**src/rtl/weight_pkg.sv**
```systemverilog
// weight_pkg: shared lane types, FSM states and build defaults
// for the serial-to-parallel weight loader.
`ifndef DIM_C
`define DIM_C 4
`endif
`ifndef WEIGHT_WIDTH
`define WEIGHT_WIDTH 8
`endif

package weight_pkg;

  localparam int DIM_C_DEF        = `DIM_C;
  localparam int WEIGHT_WIDTH_DEF = `WEIGHT_WIDTH;
  localparam int LANE_CNT_W       = $clog2(DIM_C_DEF + 1);

  typedef logic [WEIGHT_WIDTH_DEF-1:0] weight_t;
  typedef weight_t [DIM_C_DEF-1:0]     weight_vec_t;

  typedef enum logic {
    FILL = 1'b0,
    FULL = 1'b1
  } wload_state_e;

endpackage

```
**src/rtl/weight_out_buf.sv**
```systemverilog
// weight_out_buf: single-entry output holding register with
// valid/ready and the short-vector flag.
module weight_out_buf
  import weight_pkg::*;
#(
  parameter int DIM_C        = DIM_C_DEF,
  parameter int WEIGHT_WIDTH = WEIGHT_WIDTH_DEF
) (
  input  logic                               clk,
  input  logic                               rst_n,
  input  logic                               load,
  input  logic [DIM_C-1:0][WEIGHT_WIDTH-1:0] load_vec,
  input  logic                               load_part,
  input  logic                               out_ready,
  output logic                               out_valid,
  output logic [DIM_C-1:0][WEIGHT_WIDTH-1:0] out,
  output logic                               out_partial
);

  always_ff @(posedge clk or negedge rst_n) begin
    if (!rst_n) begin
      out_valid   <= 1'b0;
      out         <= '0;
      out_partial <= 1'b0;
    end else if (load) begin
      out_valid   <= 1'b1;
      out         <= load_vec;
      out_partial <= load_part;
    end else if (out_valid && out_ready) begin
      out_valid <= 1'b0;
    end
  end

endmodule

```
**src/rtl/weight_loader.sv**
```systemverilog
// weight_loader: assembles DIM_C serial weights into a lane vector.
// Define WLOAD_VEC_CNT_EN to add the retired-vector counter vec_cnt.
`ifndef DIM_C
`define DIM_C 4
`endif
`ifndef WEIGHT_WIDTH
`define WEIGHT_WIDTH 8
`endif

module weight_loader
  import weight_pkg::*;
#(
  parameter int DIM_C        = `DIM_C,
  parameter int WEIGHT_WIDTH = `WEIGHT_WIDTH,
  parameter int CNT_W        = $clog2(DIM_C + 1)
) (
  input  logic                               clk,
  input  logic                               rst_n,
  input  logic                               in_valid,
  output logic                               in_ready,
  input  logic [WEIGHT_WIDTH-1:0]            in_data,
  input  logic                               in_last,
  output logic                               out_valid,
  input  logic                               out_ready,
  output logic [DIM_C-1:0][WEIGHT_WIDTH-1:0] out,
  output logic                               out_partial
`ifdef WLOAD_VEC_CNT_EN
  ,
  output logic [15:0]                        vec_cnt
`endif
);

  typedef logic [DIM_C-1:0][WEIGHT_WIDTH-1:0] vec_t;

  wload_state_e     state_q, state_d;
  logic [CNT_W-1:0] cnt_q, cnt_d;
  vec_t             asm_q, asm_d;
  logic             part_q, part_d;

  vec_t vec_new;
  vec_t load_vec;
  logic load;
  logic load_part;
  logic accept;
  logic last_lane;
  logic close;
  logic flag;
  logic out_free;

  assign in_ready  = (state_q == FILL);
  assign accept    = in_valid & in_ready;
  assign last_lane = (cnt_q == CNT_W'(DIM_C - 1));
  assign close     = accept & (last_lane | in_last);
  assign flag      = in_last & ~last_lane;
  assign out_free  = ~out_valid | out_ready;

  always_comb begin
    state_d   = state_q;
    cnt_d     = cnt_q;
    asm_d     = asm_q;
    part_d    = part_q;
    load      = 1'b0;
    load_vec  = asm_q;
    load_part = part_q;
    vec_new   = asm_q;
    // Upper lanes are already zero since asm clears on every close
    for (int i = 0; i < DIM_C; i++) begin
      if (cnt_q == CNT_W'(i)) vec_new[i] = in_data;
    end
    case (state_q)
      FILL: begin
        if (close) begin
          cnt_d = '0;
          if (out_free) begin
            load      = 1'b1;
            load_vec  = vec_new;
            load_part = flag;
            asm_d     = '0;
          end else begin
            state_d = FULL;
            asm_d   = vec_new;
            part_d  = flag;
          end
        end else if (accept) begin
          asm_d = vec_new;
          cnt_d = cnt_q + CNT_W'(1);
        end
      end
      FULL: begin
        if (out_free) begin
          load    = 1'b1;
          asm_d   = '0;
          part_d  = 1'b0;
          state_d = FILL;
        end
      end
      default: state_d = FILL;
    endcase
  end

  always_ff @(posedge clk or negedge rst_n) begin
    if (!rst_n) begin
      state_q <= FILL;
      cnt_q   <= '0;
      asm_q   <= '0;
      part_q  <= 1'b0;
    end else begin
      state_q <= state_d;
      cnt_q   <= cnt_d;
      asm_q   <= asm_d;
      part_q  <= part_d;
    end
  end

  weight_out_buf #(
    .DIM_C        (DIM_C),
    .WEIGHT_WIDTH (WEIGHT_WIDTH)
  ) u_out_buf (
    .clk         (clk),
    .rst_n       (rst_n),
    .load        (load),
    .load_vec    (load_vec),
    .load_part   (load_part),
    .out_ready   (out_ready),
    .out_valid   (out_valid),
    .out         (out),
    .out_partial (out_partial)
  );

`ifdef WLOAD_VEC_CNT_EN
  always_ff @(posedge clk or negedge rst_n) begin
    if (!rst_n) begin
      vec_cnt <= '0;
    end else if (out_valid && out_ready) begin
      vec_cnt <= vec_cnt + 16'd1;
    end
  end
`endif

endmodule

```
**config.mk**
```make
export PLATFORM = ihp-sg13g2
export DESIGN_NAME = weight_loader
export DESIGN_NICKNAME = d
export VERILOG_FILES = /design/src/rtl/weight_pkg.sv /design/src/rtl/weight_out_buf.sv /design/src/rtl/weight_loader.sv
export SDC_FILE = /design/constraint.sdc
export NUM_CORES = 1
export LEC_CHECK = 0
export BUFFER_PORTS_ARGS = -buffer_cell sg13g2_buf_2
export CORE_UTILIZATION = 62
export DETAILED_ROUTE_END_ITERATION = 10
export MAX_ROUTING_LAYER = Metal4
export PLACE_DENSITY = 0.95
export SYNTH_ARGS = -nofsm -noshare
export SYNTH_HDL_FRONTEND = slang
export SYNTH_HIERARCHICAL = 1
export SYNTH_SLANG_ARGS = --single-unit
```
**constraint.sdc**
```tcl
create_clock -name clk -period 1.85 [get_ports clk]
set_input_delay 0.185 -clock clk [delete_from_list [all_inputs] [get_ports clk]]
set_output_delay 0.185 -clock clk [all_outputs]
set_load 0.03 [all_outputs]
```
-- Word-level counts from Yosys, hierarchy flattened
Index checks and enable logic that the tools add are counted.
- $add $sub $neg: 1
- equal/unequal tests: 7
- mux-type cells: 29
- bitwise logic cells: 8
- reduce and logical (&&, ||, !) cells: 7
- operators with widths (operator ; count):
    32-bit 2-to-1 mux ; 7
    32-bit case mux with 2 select lines ; 1
    8-bit 2-to-1 mux ; 4
    1-bit 2-to-1 mux ; 12
    3-bit by 2-bit == test with 1-bit output (second input constant) ; 2
    3-bit 2-to-1 mux ; 2
    1-bit case mux with 2 select lines ; 3
    2-bit by 1-bit != test with 1-bit output (second input constant) ; 2
    2-bit AND reduction ; 2
    2-bit nonzero test ; 2
    3-bit by 1-bit adder with 3-bit output (second input constant) ; 1
    1-bit bitwise AND ; 3
    3-bit by 1-bit == test with 1-bit output (second input constant) ; 1
    3-bit logical NOT ; 1
    3-bit by 1-bit != test with 1-bit output (second input constant) ; 1
    1-bit NOT ; 3
    3-bit AND reduction ; 1
    2-bit != test (second input constant) ; 1
    1-bit bitwise OR ; 2
    1-bit logical AND ; 1
- register bits after elaboration: 71
- bits of input ports: 13
- output and inout port bits: 35
- word-level logic and storage cells: 65

-- Depth between registers and ports, before layout
Gate-level depths: netlist (run 1).
- depth in word-level cells: 6
- mapped depth: 7
- mapped depth without buffers: 5

-- Modules after synthesis
The synthesis (run 1) kept the hierarchy.
- modules (own cells, without submodules) (module ; times used ; cells an instance ; area each (µm²) ; sequential area each (µm²)):
    weight_loader ; 1 ; 234 ; 3824.6 ; 1812.6
    weight_out_buf ; 1 ; 73 ; 2471.2 ; 1665.6

-- Worst setup path before layout (run 1)
Ideal clock, no wire load.
- path kind: register to register
- start point: register u_out_buf.out_valid
- end point: register u_out_buf/out[10] in the netlist's numbering
- data arrival time: 1.119 ns
- data required time: 1.728 ns
- slack: 0.608 ns
- stages on the path, launching flop included: 8
- cells stage by stage: dfrbpq_1 > nor2b_1 > buf_1 > buf_1 > nor2_1 > buf_16 > buf_16 > mux2_1
- cells in the longest elaborated chain, start to end: 5
- RTL lines (item ; RTL line ; text):
    start: declaration ; weight_out_buf.sv:15 ; output logic out_valid,
    start signal: assignment ; weight_out_buf.sv:22 ; out_valid <= 1'b0;
    start signal: assignment ; weight_out_buf.sv:26 ; out_valid <= 1'b1;
    start signal: assignment ; weight_out_buf.sv:30 ; out_valid <= 1'b0;
    1-bit NOT (*) ; weight_loader.sv:55 ; assign out_free = ~out_valid | out_ready;
    1-bit bitwise OR (*) ; weight_loader.sv:55 ;
    1-bit 2-to-1 mux (*) ; weight_loader.sv:74, weight_loader.sv:90 ;
    1-bit 2-to-1 mux ; weight_loader.sv:72 ; if (close) begin
    1-bit case mux with 2 select lines (*) ; weight_loader.sv:70 ; case (state_q)
    named net load ; weight_loader.sv:42 ; logic load;
    end signal: assignment ; weight_out_buf.sv:27 ; out <= load_vec;
    end: declaration ; weight_out_buf.sv:16 ; output logic [DIM_C-1:0][WEIGHT_WIDTH-1:0] out,
Mark *: on every way through the listed nets, which the timed path passes. The rest lies on a longest branch.
A chain may end at the register's enable or synchronous reset.

-- Final worst setup path (run 1)
- start point: register cnt_q[0]
- end point: register u_out_buf/out[20] in the netlist's numbering
- cells in the longest elaborated chain, start to end: 5
- RTL lines (item ; RTL line ; text):
    start: declaration ; weight_loader.sv:36 ; logic [CNT_W-1:0] cnt_q, cnt_d;
    start signal: assignment ; weight_loader.sv:109 ; cnt_q <= cnt_d;
    3-bit by 2-bit == test with 1-bit output ; weight_loader.sv:52 ; assign last_lane = (cnt_q == CNT_W'(DIM_C - 1));
    1-bit bitwise OR ; weight_loader.sv:53 ; assign close = accept & (last_lane | in_last);
    1-bit bitwise AND ; weight_loader.sv:53 ;
    1-bit 2-to-1 mux ; weight_loader.sv:72 ;
    1-bit case mux with 2 select lines ; weight_loader.sv:70 ;
    named net load ; weight_loader.sv:42 ;
The timed path passes the listed nets, and every way through them passes these cells.

==> results of run 1 <==
[where the power goes]
| part | total, mW | internal, mW | switching, mW |
|---|---|---|---|
| clock | 1.07 | 0.665 | 0.408 |
| combinational | 0.882 | 0.385 | 0.497 |
| sequential | 2.61 | 2.50 | 0.110 |
[metrics by stage]
step | utilization [%] | worst slack [ns] | cells | hold slack [ns]
floorplan | - | 0.608 | 307 | 0.277
global placement | 67.0 | 0.530 | 366 | 0.289
detailed placement | 67.0 | 0.447 | 366 | 0.295
CTS | 71.4 | 0.442 | 392 | 0.0704
global route | 71.4 | 0.312 | 392 | 0.0614
finish | 71.4 | 0.417 | 392 | 0.0815
[cell families after synthesis]
family / synth area share (%)
AND/OR/NAND/NOR: 11.5
flip-flops: 55.2
buffers and inverters: 7.32
multiplexers: 16.8
AO/OA/AOI/OAI: 9.08
[synth_stat cells (all sizes together) (3+ instances only)]
cell type / instances
a21oi: 4
a21o: 17
mux2: 58
inv: 21
nand2b: 4
nor3: 11
nand4: 8
dfrbpq: 71
nand3: 11
a22oi: 3
o21ai: 30
and2: 3
nand2: 22
nor2b: 3
nor2: 17
buf: 19
[layout make-up]
type                       count  area [µm²]  area share [%]
timing repair buffer          78         653            9.27
multi-input combinational    196        2360            33.5
clock buffer                  17         392            5.56
sequential                    71        3480            49.4
inverter                      21         114            1.62
clock inverter                 9        49.0           0.696
[worst max-delay path, cell delays in order (launching register included)]
cell      delay (ns)
dfrbpq_1        0.26
and2_1          0.15
a221oi_1        0.12
nor2_1          0.10
buf_1           0.18
buf_1           0.26
mux2_1          0.23
[metal layers]
metal / share of wire [%] / GRT usage (%) / up-vias
Metal2: 54 / 24.1 / 1172
Metal3: 41 / 12.9 / 96
Metal1: - / - / 1285
Metal5: 0 / - / -
Metal4: 4.6 / 0.0256 / 0
[worst paths after layout]
path                                 from             endpoint  slack [ns]  cells after the start
max in group asynchronous           rst_n             cnt_q[2]        1.19                      3
worst min register to register  asm_q[10]            asm_q[10]        0.30                      2
worst min-delay path                rst_n            asm_q[31]        0.08                      1
min in group clk                out_ready  u_out_buf/out_valid        0.09                      3
worst max register to register   cnt_q[0]    u_out_buf/out[20]        0.42                      6
worst max-delay path             cnt_q[0]    u_out_buf/out[20]        0.42                      6
[flip-flops by register name, summed over array words and instances, names as in the netlist]
signal / count
asm_q: 32
cnt_q: 3
part_q: 1
state_q: 1
u_out_buf/out: 32
u_out_buf/out_partial: 1
u_out_buf/out_valid: 1
==> insert_results.sql, run 1 <==
INSERT INTO impl_metrics (metric_group, metric, value, unit) VALUES
('outcome', 'run_status', 'complete, but fails checks', ''),
('outcome', 'failed_checks', 'fanout limit', ''),
('layout', 'area_growth', '11.9', '%'),
('synthesis', 'synth.top_cell.area_share', '55.2', '%'),
('synthesis', 'synth_ff_type', 'dfrbpq_1', ''),
('route', 'drtPass1Iterations', '4', ''),
('timing', 'top_achievable_clock_speed', '698', 'MHz'),
('critical_path', 'critPathLaunchType', 'flip-flop', ''),
('hold_path', 'hold_path.class', 'in -> async', ''),
('timing', 'number_of_max_fanout_violations_in_the_final_report', '1', ''),
('place', 'detailed_place_hpwl', '8180', 'µm'),
('floorplan', 'fp.dieArea', '18400', 'µm²'),
('layout', 'stdcell_area', '7040', 'µm²'),
('power', 'p_per_area', '649', 'nW/µm²'),
('grt', 'grt_start_max_net_pins', '17', ''),
('timing', 'timing.final.max_slew_violations', '0', ''),
('route', 'wire_per_inst', '28.3', 'µm'),
('synthesis', 'synth_cell_type_count', '28', ''),
('clock_tree', 'postCtsResizedCells', '0', ''),
('synthesis', 'synthesis.instances', '307', ''),
('synthesis', 'syn-mean-instance-area', '20.5', 'µm²'),
('timing', 'timing.setup.tns', '0', 'ns'),
('clock_tree', 'post_cts_hold_buffer_count', '0', ''),
('clock_tree', 'cts_root_buffer', 'buf_4', ''),
('synthesis', 'synthesis.nets', '320', ''),
('synthesis', 'postSynthRegisterBits', '71', ''),
('route', 'vias', '2553', ''),
('clock_tree', 'cts-htree-levels', '4', ''),
('route', 'routedLengthmetal2', '6000', 'µm'),
('grt', 'total_track_usage', '12.4', '%'),
('layout', 'layout.cells.most_common_list', '71 x dfrbpq_1, 54 x mux2_1, 48 x buf_2', ''),
('power', 'leakage_component_of_the_power', '225', 'nW'),
('floorplan', 'ios', '48', ''),
('synthesis', 'synthesis.yosys.warnings', '4', ''),
('timing', 'skew', '0.00307', 'ns'),
('route', 'metal3_wirelength', '4590', 'µm'),
('synthesis', 'synth.top_cells.by_area', 'dfrbpq_1 55%, mux2_1 16%, o21ai_1 4.3%, a21o_1 3.4%, buf_16 2.9%', ''),
('floorplan', 'dieHeight', '136', 'µm'),
('route', 'finalWirelength', '11100', 'µm'),
('critical_path', 'timing.critical_path.to_type', 'flip-flop', ''),
('timing', 'setup_viol_count_final', '0', ''),
('critical_path', 'timing.critical_path.arrival', '1.64', 'ns'),
('timing', 'unrepaired_setup_endpoints_after_global_routing', 'no', ''),
('grt', 'wire_length_of_the_first_global_routing_pass', '17800', 'µm'),
('clock_tree', 'cts_tree', 'built', ''),
('route', 'drt-vias-per-instance', '6.51', ''),
('flow_run', 'maxCapViolCount', '0', ''),
('floorplan', 'fp.dieW', '136', 'µm'),
('layout', 'antenna-diode-count', '0', ''),
('grt', 'globalRouteOverflowTotal', '0', ''),
('power', 'finalPower', '4.57', 'mW'),
('timing', 'slew_at_the_pin_closest_to_its_max_slew_limit', '0.463', 'ns'),
('layout', 'finish.net_count', '398', ''),
('route', 'drtAntennaViolNets', '0', ''),
('route', 'post_detailed_route_drc_marker_count', '0', ''),
('layout', 'final_common_cell', 'dfrbpq_1', ''),
('clock_tree', 'worst_skew_pair.late_latency', '0.33', 'ns'),
('grt', 'number_of_global_route_vias_before_repair', '2655', ''),
('synthesis', 'ys_seq_area_share', '55.2', '%'),
('critical_path', 'classification_of_the_worst_setup_path', 'reg -> reg', ''),
('synthesis', 'synth.largest_area_cell', 'dfrbpq_1', ''),
('timing', 'period_needed', '1.43', 'ns'),
('clock_tree', 'clock_tree.buffer_depth', '2', ''),
('clock_tree', 'postCtsSetupRepairBufs', '0', ''),
('route', 'drtIter0Drc', '184', ''),
('grt', 'antenna_found_initial', '0', ''),
('place', 'portBuffers', '47', ''),
('timing', 'slew_headroom', '81.5', '%'),
('clock_tree', 'clk_pin_slew', '0.03', 'ns'),
('clock_tree', 'cts_inserted_buffers', '17', ''),
('timing', 'finalHoldViolations', '0', '');
Note: power is estimated with default switching activity, not from simulation.
==> inputs of run 2 (changes only) <==
Settings changed: ABC_AREA from default to 1, CORE_UTILIZATION 62 to 54, PLACE_DENSITY 0.95 to 0.88.
Clock period 1.85 ns to 1.2 ns, I/O delays scaled along.
==> insert_results.sql, run 2 <==
INSERT INTO impl_metrics (metric_group, metric, value, unit) VALUES
('clock_tree', 'clock_tree.buffer_depth', '2', ''),
('clock_tree', 'cts-htree-levels', '4', ''),
('route', 'drtIter0Drc', '424', ''),
('synthesis', 'synth.top_cell.area_share', '45.0', '%'),
('place', 'detailed_place_hpwl', '11500', 'µm'),
('clock_tree', 'cts_root_buffer', 'buf_4', ''),
('synthesis', 'synth_cell_type_count', '21', ''),
('hold_path', 'worst_hold_startpoint', 'in_valid', ''),
('timing', 'slew_headroom', '91.0', '%'),
('clock_tree', 'cts_tree', 'built', ''),
('floorplan', 'tapCellCount', '0', ''),
('power', 'leakage_component_of_the_power', '363', 'nW'),
('synthesis', 'synthesis.yosys.warnings', '4', ''),
('route', 'drt-vias-per-instance', '6.02', ''),
('synthesis', 'postSynthRegisterBits', '71', ''),
('grt', 'number_of_global_route_vias_before_repair', '4076', ''),
('grt', 'antenna_found_initial', '0', ''),
('timing', 'setup_viol_count_final', '13', ''),
('synthesis', 'synth.largest_area_cell', 'dfrbpq_1', ''),
('critical_path', 'rrSetupSlack', '-0.02', 'ns'),
('timing', 'finalHoldViolations', '0', ''),
('floorplan', 'ios', '48', ''),
('power', 'power_frac_clock', '17.1', '%'),
('critical_path', 'classification_of_the_worst_setup_path', 'reg -> reg', ''),
('power', 'p_per_area', '1120', 'nW/µm²'),
('route', 'post_detailed_route_drc_marker_count', '0', ''),
('power', 'total_switching_power', '3.34', 'mW'),
('synthesis', 'synthesis.nets', '570', ''),
('place', 'portBuffers', '47', ''),
('synthesis', 'yosys-top-cells-count', '205 x nand2_1, 71 x dfrbpq_1, 62 x nand2_2', ''),
('place', 'dpl.cell_count', '650', ''),
('power', 'internal_power', '7.02', 'mW'),
('timing', 'top_achievable_clock_speed', '819', 'MHz'),
('layout', 'final_common_cell', 'nand2_1', ''),
('timing', 'unrepaired_setup_endpoints_after_global_routing', 'yes', ''),
('grt', 'globalRouteOverflowTotal', '0', ''),
('timing', 'number_of_max_fanout_violations_in_the_final_report', '1', ''),
('outcome', 'failed_checks', 'fanout limit, setup timing', ''),
('route', 'wire_per_inst', '23.1', 'µm'),
('floorplan', 'core_region_area', '13900', 'µm²'),
('route', 'vias', '4260', ''),
('route', 'finalWirelength', '16400', 'µm'),
('place', 'place_congestion', '0.576', ''),
('synthesis', 'syn-mean-instance-area', '13.9', 'µm²'),
('layout', 'finish.net_count', '708', ''),
('floorplan', 'std_cell_rows', '31', ''),
('route', 'drtAntennaViolNets', '0', ''),
('hold_path', 'hold_path.class', 'in -> reg', ''),
('synthesis', 'ys_seq_area_share', '45.0', '%'),
('power', 'power.sequential.fraction', '46.7', '%'),
('layout', 'area_growth', '20.0', '%'),
('synthesis', 'synth_ff_type', 'dfrbpq_1', ''),
('timing', 'slew_at_the_pin_closest_to_its_max_slew_limit', '0.225', 'ns'),
('route', 'metal3_wirelength', '6580', 'µm'),
('power', 'swShare', '32.2', '%'),
('floorplan', 'fp.dieArea', '23900', 'µm²'),
('clock_tree', 'cts_num_sinks', '71', ''),
('critical_path', 'critical_path.max_fanout', '4', ''),
('power', 'combinational_group_share_of_total_power', '36.2', '%'),
('timing', 'timing.final.max_slew_violations', '0', ''),
('synthesis', 'synth.top_cells.by_area', 'dfrbpq_1 45%, nand2_1 19%, nand2_2 8.7%, nand3_1 6.9%, o21ai_1 4.0%', ''),
('grt', 'total_track_usage', '12.8', '%'),
('synthesis', 'synth.area.mux_share', '0', '%'),
('grt', 'wire_length_of_the_first_global_routing_pass', '25400', 'µm'),
('place', 'pre_cts_setup_slack', '-0.0702', 'ns'),
('route', 'drtPass1Iterations', '5', ''),
('route', 'routedLengthmetal2', '8360', 'µm'),
('flow_run', 'maxCapViolCount', '0', ''),
('synthesis', 'synth_comb_area_leader', 'simple AND/OR/NAND/NOR gates', ''),
('layout', 'final_util', '66.6', '%'),
('critical_path', 'timing.critical_path.arrival', '1.44', 'ns'),
('critical_path', 'worst_setup_path_startpoint', 'cnt_q[2]', ''),
('synthesis', 'netlist_area', '7740', 'µm²'),
('synthesis', 'yosys.area_share.xor_xnor', '0.188', '%'),
('layout', 'final-instance-count-excl-fill', '708', ''),
('floorplan', 'fp.dieW', '155', 'µm'),
('critical_path', 'r2r-start', 'cnt_q[2]', ''),
('clock_tree', 'cts_inserted_buffers', '17', ''),
('outcome', 'run_status', 'complete, but fails checks', ''),
('synthesis', 'synth.most_common_cell', 'nand2_1', ''),
('timing', 'period_needed', '1.22', 'ns'),
('synthesis', 'synthesis.instances', '557', ''),
('layout', 'largestRegisters', 'asm_q: 32 flops, u_out_buf/out: 32 flops, cnt_q: 3 flops', ''),
('floorplan', 'dieHeight', '155', 'µm'),
('critical_path', 'worst_ep_required_time', '1.42', 'ns'),
('critical_path', 'timing.critical_path.to_type', 'flip-flop', ''),
('synthesis', 'synth_compound_area_share', '4.41', '%'),
('grt', 'grt_start_max_net_pins', '17', ''),
('timing', 'skew', '0.00563', 'ns'),
('power', 'finalPower', '10.4', 'mW'),
('layout', 'drive_above_1_share', '25.7', '%'),
('clock_tree', 'worst_skew_pair.late_latency', '0.34', 'ns'),
('layout', 'antenna-diode-count', '0', ''),
('timing', 'min_period_over_period', '102', '%'),
('floorplan', 'effective_utilization_at_floorplan', '55.5', '%'),
('synthesis', 'post_synth_and_or_nand_nor_area_fraction', '40.8', '%'),
('critical_path', 'critPathLaunchType', 'flip-flop', ''),
('timing', 'worst_slack', '-0.0216', 'ns'),
('route', 'route.metal4.wl', '1440', 'µm'),
('layout', 'layout.cells.most_common_list', '202 x nand2_1, 68 x dfrbpq_1, 65 x nand2_2, 65 x buf_1, 63 x buf_2', ''),
('timing', 'hold_slack', '0.215', 'ns'),
('clock_tree', 'clk_pin_slew', '0.03', 'ns'),
('power', 'ir_drop', '21900', 'µV');
==> run 2: cell types whose count changed in the layout (fill, tap and decap cells not counted), sizes merged, moves of 4 or more <==
| cell | before | now |
|---|---|---|
| o21ai | 30 | 34 |
| nand3 | 11 | 59 |
| mux2 | 58 | 0 |
| nand2 | 22 | 267 |
| a21o | 17 | 0 |
| nand4 | 8 | 0 |
| nor3 | 11 | 0 |
| nor2b | 3 | 9 |
| inv | 30 | 43 |
| nand2b | 4 | 16 |
| buf | 95 | 171 |
| nor2 | 17 | 31 |
==> run 2: power by group through the flow <==
stage	clock network [mW]	logic, mW	registers, mW
2_1_floorplan	0	2.05	5.20
3_3_place_gp	0	3.20	4.84
3_5_place_dp	0	3.34	4.87
4_1_cts	1.79	3.46	4.83
5_1_grt	1.89	4.10	4.91
6_report	1.77	3.75	4.84
==> run 2: layout make-up <==
type,count,area [µm²]
fillers,661,4660
inverters,34,229
clock inverters,9,49.0
repair buffers,151,1560
flip-flops and latches,71,3480
clock buffers,23,435
multi-input cells,420,3530
==> run 2: cells by family (layout without fill, tap and decap cells) <==
kind of cell    after synthesis  count (layout)
compound gates               37              37
xor+xnor                      1               1
simple gates                382             382
flops                        71              71
buf+inv                      66             217
==> run 2: repair_timing <==
action,CTS,global route
hold buffers,2,1
endpoints found under the hold margin,3,1
gates resized for setup,10,35
setup buffers,14,9
setup endpoints to repair,32,63
pin swaps,9,10
==> run 2: worst max-delay path: stages, from the launching register on <==
cell,delay (ns)
dfrbpq_2,0.19
buf_1,0.11
nor2_2,0.17
nand2_2,0.09
buf_4,0.10
nand2b_1,0.05
nand2_1,0.10
nor2_1,0.10
nand3_1,0.12
nand2_1,0.07
==> run 2: per-stage QoR <==
step	instance area [µm²]	setup TNS, ns
4_1_cts	9020	-0.0957
6_report	9290	-0.0670
2_1_floorplan	7740	0
3_5_place_dp	8330	-1.16
3_3_place_gp	8330	0
5_1_grt	9290	-1.84
==> run 2: path summary, 6_finish.rpt <==
kind,cells after the start,to
max,9,asm_q[11]
min,5,cnt_q[0]
max reg2reg,9,asm_q[11]
min reg2reg,2,u_out_buf/out[17]
max in group asynchronous,4,asm_q[13]
min in group asynchronous,2,part_q
==> run 2: routing by layer <==
layer	up-vias	track usage (%)	part of all wire, %
Metal1	2073	-	-
Metal2	1914	24.6	51
Metal3	273	13.0	40
Metal4	0	0.860	8.8
Metal5	-	-	0
==> inputs of run 3 (changes only) <==
Settings changed: PLACE_DENSITY 0.88 to 0.79.
==> insert_results.sql, run 3 (same netlist as run 2, synthesis figures left out) <==
INSERT INTO impl_metrics (metric_group, metric, value, unit) VALUES
('outcome', 'run_status', 'complete, but fails checks', ''),
('outcome', 'failed_checks', 'fanout limit', ''),
('grt', 'number_of_global_route_vias_before_repair', '3896', ''),
('layout', 'finish.net_count', '690', ''),
('floorplan', 'fp.dieArea', '23900', 'µm²'),
('floorplan', 'dieHeight', '155', 'µm'),
('timing', 'top_achievable_clock_speed', '847', 'MHz'),
('flow_run', 'maxCapViolCount', '0', ''),
('route', 'drtIter0Drc', '249', ''),
('critical_path', 'crit_path_cell_trace', 'inv_2, nand3_1, nand2_1, nand3_1, buf_1, buf_4, buf_8, buf_8, o21ai_1, nand2_1, nand2_2', ''),
('critical_path', 'worst_ep_required_time', '1.42', 'ns'),
('floorplan', 'effective_utilization_at_floorplan', '55.5', '%'),
('route', 'post_detailed_route_drc_marker_count', '0', ''),
('grt', 'wire_length_of_the_first_global_routing_pass', '23700', 'µm'),
('timing', 'slew_at_the_pin_closest_to_its_max_slew_limit', '0.216', 'ns'),
('critical_path', 'classification_of_the_worst_setup_path', 'reg -> reg', ''),
('layout', 'final_util', '65.1', '%'),
('place', 'pre_cts_setup_slack', '0.00929', 'ns'),
('timing', 'number_of_max_fanout_violations_in_the_final_report', '1', ''),
('grt', 'grt_start_max_net_pins', '17', ''),
('critical_path', 'crit_family', 'buffers and inverters', ''),
('critical_path', 'number_of_buffer_and_inverter_instances_along_the_worst_setup_path', '5', ''),
('timing', 'setup_viol_count_final', '0', ''),
('clock_tree', 'cts_tree', 'built', ''),
('route', 'drtPass1Iterations', '4', ''),
('route', 'drtAntennaViolNets', '0', ''),
('route', 'vias', '3882', ''),
('floorplan', 'std_cell_rows', '31', ''),
('clock_tree', 'clk_pin_slew', '0.03', 'ns'),
('place', 'detailed_place_hpwl', '11000', 'µm'),
('floorplan', 'core_region_area', '13900', 'µm²'),
('timing', 'unrepaired_setup_endpoints_after_global_routing', 'yes', ''),
('critical_path', 'timing.critical_path.to_type', 'flip-flop', ''),
('critical_path', 'worst_path_largest_cell_delay', '0.19', 'ns'),
('clock_tree', 'cts_num_sinks', '71', ''),
('layout', 'filler_cell_count', '731', ''),
('route', 'wire_per_inst', '21.3', 'µm'),
('critical_path', 'timing.critical_path.arrival', '1.40', 'ns'),
('place', 'portBuffers', '47', ''),
('timing', 'worst_slack', '0.0196', 'ns'),
('critical_path', 'worst_setup_path_startpoint', 'cnt_q[2]', ''),
('critical_path', 'critical_path.max_fanout', '8', ''),
('timing', 'slew_headroom', '91.4', '%'),
('layout', 'final_common_cell', 'nand2_1', ''),
('floorplan', 'tapCellCount', '0', ''),
('floorplan', 'fp.dieW', '155', 'µm'),
('power', 'ir_drop', '17900', 'µV'),
('grt', 'globalRouteOverflowTotal', '0', ''),
('hold_path', 'hold_path.class', 'in -> async', ''),
('critical_path', 'slowest_stage_cell_on_the_critical_path', 'dfrbpq_2', ''),
('timing', 'timing.final.max_slew_violations', '0', ''),
('power', 'leakage_component_of_the_power', '365', 'nW'),
('place', 'dpl_cell_area', '8440', 'µm²'),
('timing', 'timing.setup.tns', '0', 'ns'),
('grt', 'antenna_found_initial', '0', ''),
('critical_path', 'r2r-start', 'cnt_q[2]', ''),
('critical_path', 'critPathLaunchType', 'flip-flop', ''),
('timing', 'skew', '0.00337', 'ns'),
('clock_tree', 'clock_tree.buffer_depth', '2', ''),
('layout', 'area_growth', '17.4', '%'),
('clock_tree', 'cts-htree-levels', '4', ''),
('clock_tree', 'worst_skew_pair.late_latency', '0.34', 'ns'),
('route', 'drt-vias-per-instance', '5.68', ''),
('layout', 'largestRegisters', 'asm_q: 32 flops, u_out_buf/out: 32 flops, cnt_q: 3 flops', ''),
('layout', 'stdcell_area', '9080', 'µm²'),
('timing', 'min_period_over_period', '98.4', '%'),
('place', 'place_congestion', '0.577', ''),
('layout', 'drive_above_1_share', '26.2', '%'),
('clock_tree', 'cts_inserted_buffers', '17', ''),
('power', 'p_per_area', '1110', 'nW/µm²'),
('timing', 'period_needed', '1.18', 'ns'),
('floorplan', 'ios', '48', ''),
('clock_tree', 'cts_root_buffer', 'buf_4', ''),
('layout', 'antenna-diode-count', '0', ''),
('route', 'finalWirelength', '14600', 'µm'),
('grt', 'total_track_usage', '11.8', '%'),
('timing', 'finalHoldViolations', '0', ''),
('layout', 'layout.cells.most_common_list', '204 x nand2_1, 68 x dfrbpq_1, 65 x buf_2', '');
run 3: metrics by stage:
step | power, mW | hold WS, ns | std cells
final | 10.0 | 0.168 | 684
after global routing | 10.6 | 0.160 | 684
after CTS | 9.97 | 0.155 | 676
after detailed placement | 8.24 | 0.276 | 647
after global placement | 8.12 | 0.274 | 647
after floorplan | 7.26 | 0.201 | 557
run 3: what timing repair did:
item                                   CTS  global route
hold buffers                             2             0
setup buffers                            1             8
endpoints found under the hold margin    3             0
gates resized for setup                  0            21
setup endpoints to repair                1            56
pin swaps                                2            10
run 3: layout make-up:
| cell class | instances | area [µm²] | share of cell area (%) |
|---|---|---|---|
| clock buffers | 17 | 392 | 4.32 |
| clock inverters | 9 | 49.0 | 0.539 |
| inverters | 34 | 225 | 2.48 |
| multi-input cells | 420 | 3510 | 38.7 |
| flip-flops and latches | 71 | 3480 | 38.4 |
| repair buffers | 133 | 1420 | 15.6 |
run 3: path summary, 6_finish.rpt:
check,to,cells after the start,slack [ns]
worst min register to register,u_out_buf/out[4],2,0.28
worst min-delay path,u_out_buf/out[5],2,0.17
worst max-delay path,u_out_buf/out[8],11,0.02
min in group clk,cnt_q[0],6,0.17
worst max register to register,u_out_buf/out[8],11,0.02
max in group asynchronous,u_out_buf/out[2],3,0.74
run 3: power breakdown:
group / total [mW] / internal (mW) / switching, mW
Combinational: 3.53 / 1.42 / 2.10
Clock: 1.69 / 1.03 / 0.665
Sequential: 4.83 / 4.45 / 0.375
Total: 10.0 / 6.90 / 3.14
run 3: worst register-to-register path, stage by stage (launching register included):
cell      delay [ns]
dfrbpq_2        0.19
inv_2           0.04
nand3_1         0.08
nand2_1         0.06
nand3_1         0.11
buf_1           0.10
buf_4           0.09
buf_8           0.08
buf_8           0.08
o21ai_1         0.10
nand2_1         0.09
nand2_2         0.04
run 3: per-layer routing:
metal	wire length (µm)	track usage, %	vias up
Metal5	0	-	-
Metal4	544	0.153	0
Metal3	6130	13.0	109
Metal2	7910	22.1	1737
Metal1	-	-	2036
